**src/rtl/qspi_flash_responder.sv**
```systemverilog
// rtl/qspi_flash_responder.sv - QSPI flash responder serving Quad I/O Fast Read (0xEB) from a byte-wide memory
// Oversamples SCK/CE_N/IO on clk and walks CMD/ADDR/MODE/DUMMY/DATA phases.
module qspi_flash_responder #(
   parameter int AW      = 24,
   parameter int DUMMY   = 4,
   parameter int CONT_EN = 1
) (
   input  logic          clk,
   input  logic          rst,
   input  logic          sck,
   input  logic          ce_n,
   input  logic [3:0]    io_i,
   output logic [3:0]    io_o,
   output logic [3:0]    io_oe,
   output logic          mem_rd,
   output logic [AW-1:0] mem_addr,
   input  logic [7:0]    mem_rdata
);

   typedef enum logic [2:0] {
      S_IDLE, S_CMD, S_ADDR, S_MODE, S_DUMMY, S_DATA, S_IGNORE
   } state_t;

   state_t        r_state, w_state_nx;
   logic [3:0]    r_cnt, w_cnt_nx;
   logic [1:0]    r_sck_s, r_ce_s;
   logic [3:0]    r_io_s0, r_io_s1;
   logic          r_sck_d, r_ce_d;
   logic [19:0]   r_sh;
   logic [7:0]    r_data;
   logic          r_cont, r_nib, r_rd_d;
   logic [3:0]    r_io_o, r_io_oe;
   logic          r_mem_rd;
   logic [AW-1:0] r_addr;

   logic          w_rise, w_fall, w_ce_hi, w_ce_fall;
   logic [7:0]    w_cmd;
   logic [23:0]   w_sh_nib;

   assign w_rise    = r_sck_s[1] & ~r_sck_d;
   assign w_fall    = ~r_sck_s[1] & r_sck_d;
   assign w_ce_hi   = r_ce_s[1];
   assign w_ce_fall = r_ce_d & ~r_ce_s[1];
   assign w_cmd     = {r_sh[6:0], r_io_s1[0]};
   assign w_sh_nib  = {r_sh, r_io_s1};

   always_ff @(posedge clk or posedge rst) begin
      if (rst) begin
         r_state <= S_IDLE;
         r_cnt   <= '0;
      end else begin
         r_state <= w_state_nx;
         r_cnt   <= w_cnt_nx;
      end
   end

   always_comb begin
      w_state_nx = r_state;
      w_cnt_nx   = r_cnt;
      if (w_ce_hi) begin
         w_state_nx = S_IDLE;
         w_cnt_nx   = '0;
      end else begin
         case (r_state)
            S_IDLE: if (w_ce_fall) begin
               w_state_nx = r_cont ? S_ADDR : S_CMD;
               w_cnt_nx   = '0;
            end
            S_CMD: if (w_rise) begin
               if (r_cnt == 4'd7) begin
                  w_state_nx = (w_cmd == 8'hEB) ? S_ADDR : S_IGNORE;
                  w_cnt_nx   = '0;
               end else w_cnt_nx = r_cnt + 4'd1;
            end
            S_ADDR: if (w_rise) begin
               if (r_cnt == 4'd5) begin
                  w_state_nx = S_MODE;
                  w_cnt_nx   = '0;
               end else w_cnt_nx = r_cnt + 4'd1;
            end
            S_MODE: if (w_rise) begin
               if (r_cnt == 4'd1) begin
                  w_state_nx = S_DUMMY;
                  w_cnt_nx   = '0;
               end else w_cnt_nx = r_cnt + 4'd1;
            end
            S_DUMMY: if (w_rise) begin
               if (r_cnt == 4'(DUMMY - 1)) begin
                  w_state_nx = S_DATA;
                  w_cnt_nx   = '0;
               end else w_cnt_nx = r_cnt + 4'd1;
            end
            default: ;
         endcase
      end
   end

   // Datapath: synchronisers, shift/prefetch registers and pad outputs
   always_ff @(posedge clk or posedge rst) begin
      if (rst) begin
         r_sck_s  <= '0;
         r_sck_d  <= 1'b0;
         r_ce_s   <= 2'b11;
         r_ce_d   <= 1'b1;
         r_io_s0  <= '0;
         r_io_s1  <= '0;
         r_sh     <= '0;
         r_data   <= '0;
         r_cont   <= 1'b0;
         r_nib    <= 1'b0;
         r_rd_d   <= 1'b0;
         r_io_o   <= '0;
         r_io_oe  <= '0;
         r_mem_rd <= 1'b0;
         r_addr   <= '0;
      end else begin
         r_sck_s  <= {r_sck_s[0], sck};
         r_sck_d  <= r_sck_s[1];
         r_ce_s   <= {r_ce_s[0], ce_n};
         r_ce_d   <= r_ce_s[1];
         r_io_s0  <= io_i;
         r_io_s1  <= r_io_s0;
         r_mem_rd <= 1'b0;
         r_rd_d   <= r_mem_rd;
         if (r_rd_d) r_data <= mem_rdata;

         if (w_ce_hi) begin
            r_io_oe <= '0;
            r_nib   <= 1'b0;
         end else begin
            if (w_rise) begin
               if (r_state == S_CMD)
                  r_sh <= {r_sh[18:0], r_io_s1[0]};
               else if (r_state == S_ADDR || r_state == S_MODE)
                  r_sh <= {r_sh[15:0], r_io_s1};
            end
            if (w_rise && r_state == S_ADDR && r_cnt == 4'd5) begin
               r_addr   <= w_sh_nib[AW-1:0];
               r_mem_rd <= 1'b1;
            end
            // r_sh[3:0] holds the first mode nibble, so M[5:4] sits in r_sh[1:0]
            if (w_rise && r_state == S_MODE && r_cnt == 4'd1)
               r_cont <= (CONT_EN != 0) && (r_sh[1:0] == 2'b10);
            if (w_fall && r_state == S_DATA) begin
               r_io_oe <= 4'hF;
               r_nib   <= ~r_nib;
               if (!r_nib) begin
                  r_io_o <= r_data[7:4];
               end else begin
                  r_io_o   <= r_data[3:0];
                  r_mem_rd <= 1'b1;
                  r_addr   <= r_addr + 1'b1;
               end
            end
         end
      end
   end

   assign io_o     = r_io_o;
   assign io_oe    = r_io_oe;
   assign mem_rd   = r_mem_rd;
   assign mem_addr = r_addr;

endmodule
```
**config.mk**
```make
export PLATFORM = asap7
export DESIGN_NAME = qspi_flash_responder
export DESIGN_NICKNAME = d
export VERILOG_FILES = /design/src/rtl/qspi_flash_responder.sv
export SDC_FILE = /design/constraint.sdc
export NUM_CORES = 1
export LEC_CHECK = 0
export ABC_CLOCK_PERIOD_IN_PS = 1130
export BUFFER_PORTS_ARGS = -buffer_cell BUFx2_ASAP7_75t_R
export CAP_MARGIN = 20
export CORE_ASPECT_RATIO = 1.1
export CORE_UTILIZATION = 55
export CORNER = TC
export CTS_CLUSTER_SIZE = 30
export DETAILED_ROUTE_END_ITERATION = 8
export HOLD_SLACK_MARGIN = 2.0
export PLACE_DENSITY = 0.76
export SLEW_MARGIN = 20
export SYNTH_ARGS = -nofsm -noshare
export SYNTH_HDL_FRONTEND = slang
export SYNTH_SLANG_ARGS = --single-unit
export TNS_END_PERCENT = 50
```
**constraint.sdc**
```tcl
# times in ps, capacitances in fF
create_clock -name clk -period 1130 [get_ports clk]
set_input_delay 226 -clock clk [delete_from_list [all_inputs] [get_ports clk]]
set_output_delay 226 -clock clk [all_outputs]
set_load 2 [all_outputs]
```
==> results.yml, run 1 <==
floorplan:
  die-height_um: 13.6
  core_area_um2: 119
  num_rows: 42
  die_area_um2: 171
  chipWidth_um: 12.6
  io_pins: 49
  start_util: 0.566
drt:
  drc: 0
  routed_wl_um: 1310
  viasPerCell: 7.02
  drt_iter0_markers: 176
  ant_nets: 0
  drtPass1Iterations: 4
  vias: 4890
  wire_per_inst_um: 1.88
final_layout:
  area_growth_pct: 13.5
  num-fill-cells: 652
  n_antenna_cell: 0
  finalInstanceArea_um2: 76.7
  layout-drive-gt1-share: 0.261
  nets: 626
critical_path:
  path_cells: "INVx1 > BUFx2"
  cp_data_required_time_ps: 904
  critPathBufInv: 2
  r2r_cells: 6
  critPathKind: "reg2out"
  critPathCaptureType: "output port"
  cp.depth: 2
  cp_slowest_cell: "DFFASRHQNx1"
  slowest_delay_ps: 81
  critPathMaxFanout: 6
  timing.rr.start: "r_state[2]$_DFFE_PP0P_"
  path_delay_family: "flip-flops"
  cp-startpoint: "mem_addr[15]$_DFFE_PP0N_"
  start_kind: "flop"
  arrival_ps: 203
synthesis:
  synth.top_cell.area_share: 0.460
  ys_seq_elements: 82
  synth.area.top_cells: "DFFASRHQNx1 46%, AO21x1 7.2%, OA21x2 7.1%"
  yosysWarnings: 1
  postSynthCellCount: 497
  synthFlopType: "DFFASRHQNx1"
  syn_area_um2: 67.6
  syn_avg_cell_area_um2: 0.136
  ys_seq_area_frac: 0.460
  yosysTopAreaCell: "DFFASRHQNx1"
  async_flop_share: 1.00
  ys_types: 33
  synth_common_cells: "82 x DFFASRHQNx1, 69 x INVx1, 56 x AO21x1"
  synth.most_common_cell: "DFFASRHQNx1"
global_routing:
  grt_first_pass_wirelength_um: 2130
  grt_max_degree: 49
  grt_overflow: 0
  grt_pass1_vias: 4466
  grt_util_all_layers: 0.0955
clocking:
  root_buffer: "BUFx4"
  clk_pin_slew_worst_paths_ps: 24
  numCtsBuffers: 9
  cts_max_level: 3
  cts_setup_buffers: 0
  cts_tree: "done"
  cts_hold_buf: 0
  cts-resized-gates: 0
  cts_sinks: 82
  clkLatencyLatePin_ps: 64
  clockBufferDepth: 2
min_path:
  whs_path_depth: 1
  hp-class: "reg2reg"
  min_from: "r_ce_s[0]$_DFF_PP1_"
sta:
  fin_crit_sh: 0.380
  clock-skew-final_ps: 4.06
  fin_tns_setup_ps: 0
  fmax_ghz: 2.33
  rsz0062_at_grt: "no"
  drv_slew: 0
  finalSetupViolations: 0
  hold_violations: 0
  slew_headroom: 0.332
  tightest_slew_ps: 214
  period_needed_ps: 429
power_and_ir_drop:
  p_leak_nw: 55.7
  power_density_nw_per_um2: 3350
  vdd_ir_drop_max_uv: 1660
placed_design:
  gp_congestion: 0.550
  dpl.hpwl_um: 934
  place.port_buffers: 48
  postPlaceCellArea_um2: 75.1
flow_run:
  cap_violations: 0
status:
  run_status: "finished clean"
## flip-flops by register name (all words and copies together) (netlist names)
register	flops
mem_addr	24
r_sh	20
r_data	8
io_o	4
r_cnt	4
r_io_s0	4
r_io_s1	4
r_state	3
r_ce_s	2
r_sck_s	2
io_oe	1
mem_rd	1
r_ce_d	1
r_cont	1
r_nib	1
r_rd_d	1
r_sck_d	1
## per-stage QoR
step,utilization,setup WS [ps],power (mW),instances,hold WS (ps)
2_1_floorplan,-,587,0.192,578,46.6
3_3_place_gp,0.629,697,0.203,683,47.1
3_5_place_dp,0.629,695,0.204,683,47.4
4_1_cts,0.643,701,0.257,697,44.8
5_1_grt,0.643,690,0.266,697,48.3
6_report,0.643,701,0.257,697,45.2
## cells by family (layout without fill, tap and decap cells)
group | Yosys count | count (layout) | share of synthesized area
AO/OA/AOI/OAI | 163 | 163 | 0.256
buffers and inverters | 102 | 137 | 0.0819
flip-flops | 82 | 82 | 0.460
other | 1 | 82 | 0.000647
AND/OR/NAND/NOR | 149 | 149 | 0.202
## worst paths after layout
kind	to	slack, ps
min in group asynchronous	r_data[1]$_DFFE_PP0P_	188
min	r_ce_s[1]$_DFF_PP1_	45
min reg2reg	r_ce_s[1]$_DFF_PP1_	45
max	mem_addr[15]	701
max reg2reg	mem_addr[4]$_DFFE_PP0N_	712
max in group asynchronous	r_ce_s[1]$_DFF_PP1_	763
## layer usage
metal	wire (µm)	share of wire	up-vias	track usage
M3	694	0.53	301	0.205
M5	36	0.027	0	0.0275
M7	0	0	-	0
M2	466	0.36	2715	0.213
M6	0	0	0	0
M4	114	0.087	43	0.0196
M1	-	-	1831	-
## where the power goes
part           switching (mW)  internal [mW]
registers              0.0186         0.0802
clock network          0.0281         0.0260
logic                  0.0517         0.0522
## area by class of cell
type                            count  area (µm²)  area share
Clock buffer                       13        1.57      0.0205
Sequential cell                    82        31.1       0.405
Inverter                           71        3.15      0.0410
Tie cell                           82        3.59      0.0467
Tap cell                           84        2.45      0.0319
Multi-Input combinational cell    312        31.0       0.403
Timing Repair Buffer               52        3.85      0.0502
Clock inverter                      1      0.0875     0.00114
## cells in the final DEF, fill, tap and decap left out, types with 6 or more instances in the layout
cell / Yosys / layout
OR3x1: 11 / 11
DFFASRHQNx1: 82 / 82
TIEHIx1: 1 / 82
OR2x2: 12 / 12
AND3x1: 14 / 14
BUFx4: 0 / 9
AO32x1: 15 / 15
AOI21x1: 8 / 8
OR4x1: 8 / 8
BUFx2: 29 / 49
NOR2x1: 29 / 29
AND2x2: 21 / 21
AND4x1: 6 / 6
OA21x2: 47 / 47
INVx1: 69 / 68
AO22x1: 12 / 12
AO21x1: 56 / 56
NAND2x1: 39 / 39
OAI21x1: 12 / 12
No activity file was read; power rests on OpenSTA's default activity.
==> run 2: changes to the inputs <==
ABC_AREA = 1   (was not set)
ABC_CLOCK_PERIOD_IN_PS = 400   (was 1130)
clock period = 400 ps   (was 1130 ps; I/O delays follow)
==> run 2 against run 1 <==
Critical path depth grew 3. Clock-buffer cell count shrank 2. Flip-flop and latch count is the same. Via count grew 4.5%. Die area grew 14%. Wire length grew 7.8%. First-iteration DRC count shrank 47%. Synthesized cell count grew 17%. Combinational power grew 150%.
==> results.yml, run 2 <==
sta:
  clock-skew-final_ps: 4.72
  drv_slew: 0
  rsz0062_at_grt: "no"
  finalSetupViolations: 0
  tightest_slew_ps: 152
  fmax_ghz: 3.00
  slew_headroom: 0.526
  setup_ws_ps: 66.9
  hold_violations: 0
  hold_slack_ps: 11.2
  period_needed_ps: 333
  fin_tns_setup_ps: 0
  fin_crit_sh: 0.833
power_and_ir_drop:
  total_power_mw: 0.653
  p_leak_nw: 62.4
  vdd_ir_drop_max_uv: 2860
  power_density_nw_per_um2: 7360
placed_design:
  place.port_buffers: 48
  placedCellCount: 789
  gp_congestion: 0.569
  postPlaceCellArea_um2: 87.1
  place_ws_ps: 72.0
  dpl.hpwl_um: 1090
min_path:
  whs_path_depth: 1
  hp-class: "in2reg"
synthesis:
  synth_comb_area_leader: "simple AND/OR/NAND/NOR gates"
  yosys.area_share.simple: 0.296
  synth.most_common_cell: "NAND2x1"
  synth_xor_xnor_area_share: 0.0143
  ys_seq_area_frac: 0.396
  syn_avg_cell_area_um2: 0.135
  synth_common_cells: "95 x NAND2x1, 88 x NOR2x1, 83 x INVx1"
  synth.top_cell.area_share: 0.396
  yosysWarnings: 1
  yosysTopAreaCell: "DFFASRHQNx1"
  synthAdderAreaFrac: 0
  ys_seq_elements: 82
  ys_types: 33
  async_flop_share: 1.00
  synth_compound_area_frac: 0.213
  syn_area_um2: 78.5
  postSynthCellCount: 581
  synth.area.top_cells: "DFFASRHQNx1 40%, NAND2x1 11%, NOR2x1 9.8%"
  synthFlopType: "DFFASRHQNx1"
floorplan:
  io_pins: 49
  core_area_um2: 141
  chipWidth_um: 13.4
  die-height_um: 14.5
  start_util: 0.558
  num_rows: 46
  die_area_um2: 195
drt:
  drt_iter0_markers: 93
  drc: 0
  wire_per_inst_um: 1.76
  viasPerCell: 6.35
  ant_nets: 0
  drtPass1Iterations: 4
  routed_wl_um: 1410
  vias: 5110
critical_path:
  cp_data_required_time_ps: 461
  r2r_cells: 5
  critPathKind: "reg2reg"
  critPathMaxFanout: 11
  critPathCaptureType: "flop"
  arrival_ps: 394
  start_kind: "flop"
clocking:
  numCtsBuffers: 9
  clkLatencyLatePin_ps: 66
  clockBufferDepth: 2
  cts_setup_buffers: 0
  clk_pin_slew_worst_paths_ps: 27
  cts-resized-gates: 0
  cts_tree: "done"
  cts_max_level: 3
  cts_hold_buf: 0
  cts_sinks: 82
  root_buffer: "BUFx4"
global_routing:
  grt_max_degree: 58
  grt_first_pass_wirelength_um: 2340
  grt_overflow: 0
  grt_util_all_layers: 0.0934
  grt_pass1_vias: 4989
final_layout:
  utilization: 0.630
  n_antenna_cell: 0
  nets: 724
  finalNonFillerCells: 805
  largest_register_ffs: 24
  layout-drive-gt1-share: 0.189
  final_common_cell: "NAND2x1"
  layout_common_cells: "95 x NAND2x1, 88 x NOR2x1, 82 x INVx1, 82 x DFFASRHQNx1, 82 x TIEHIx1"
  finalInstanceArea_um2: 88.7
  area_growth_pct: 13.0
flow_run:
  cap_violations: 0
status:
  run_status: "finished clean"
[run 2: per-layer routing]
metal  up-vias  GRT usage  part of all wire  wire [µm]
M1        2015          -                 -          -
M2        2822      0.203              0.36        513
M3         240      0.202              0.53        751
M4          33     0.0203             0.080        113
M5           0     0.0276             0.025         35
M6           0          0                 0          0
M7           -          0                 0          0
[run 2: cell type report]
cell class              count  area [µm²]
repair buffers             59        4.64
clock inverters             5       0.452
well taps                  92        2.68
flip-flops and latches     82        31.1
multi-input cells         385        41.1
tie cells                  82        3.59
inverters                  89        4.04
clock buffers              11        1.20
fillers                   745        52.1
[run 2: cell families (layout without fill, tap and decap cells)]
group	count (synthesis)	in the layout
AOI/OAI and AO/OA	143	143
xor gates and xnor gates	7	7
buffers and inverters	113	164
DFF	82	82
other	1	82
and+or+nand+nor	235	235
[run 2: final timing paths]
path	start	endpoint	slack [ps]
max in group asynchronous	rst	r_cnt[3]$_DFFE_PP0P_	256
setup / recovery	r_state[2]$_DFFE_PP0P_	mem_addr[20]$_DFFE_PP0N_	67
setup reg to reg	r_state[2]$_DFFE_PP0P_	mem_addr[20]$_DFFE_PP0N_	67
hold reg to reg	r_sck_s[0]$_DFF_PP0_	r_sck_s[1]$_DFF_PP0_	44
hold / removal	io_i[1]	r_io_s0[1]$_DFF_PP0_	11
min in group asynchronous	rst	r_data[2]$_DFFE_PP0P_	37
[run 2: report_power, final]
part / total [mW] / leakage, nW / internal (mW) / switching [mW]
Sequential: 0.244 / 12.4 / 0.206 / 0.0375
Combinational: 0.259 / 48.0 / 0.0895 / 0.170
Clock: 0.150 / 1.99 / 0.0600 / 0.0896
Total: 0.653 / 62.4 / 0.356 / 0.297
[run 2: worst max-delay path: stages (launching register included)]
cell and delay [ps]:
DFFASRHQNx1 91, NOR3x1 40, NAND3x1 47, NOR2x1 78
NAND3x1 54, NAND2x2 12
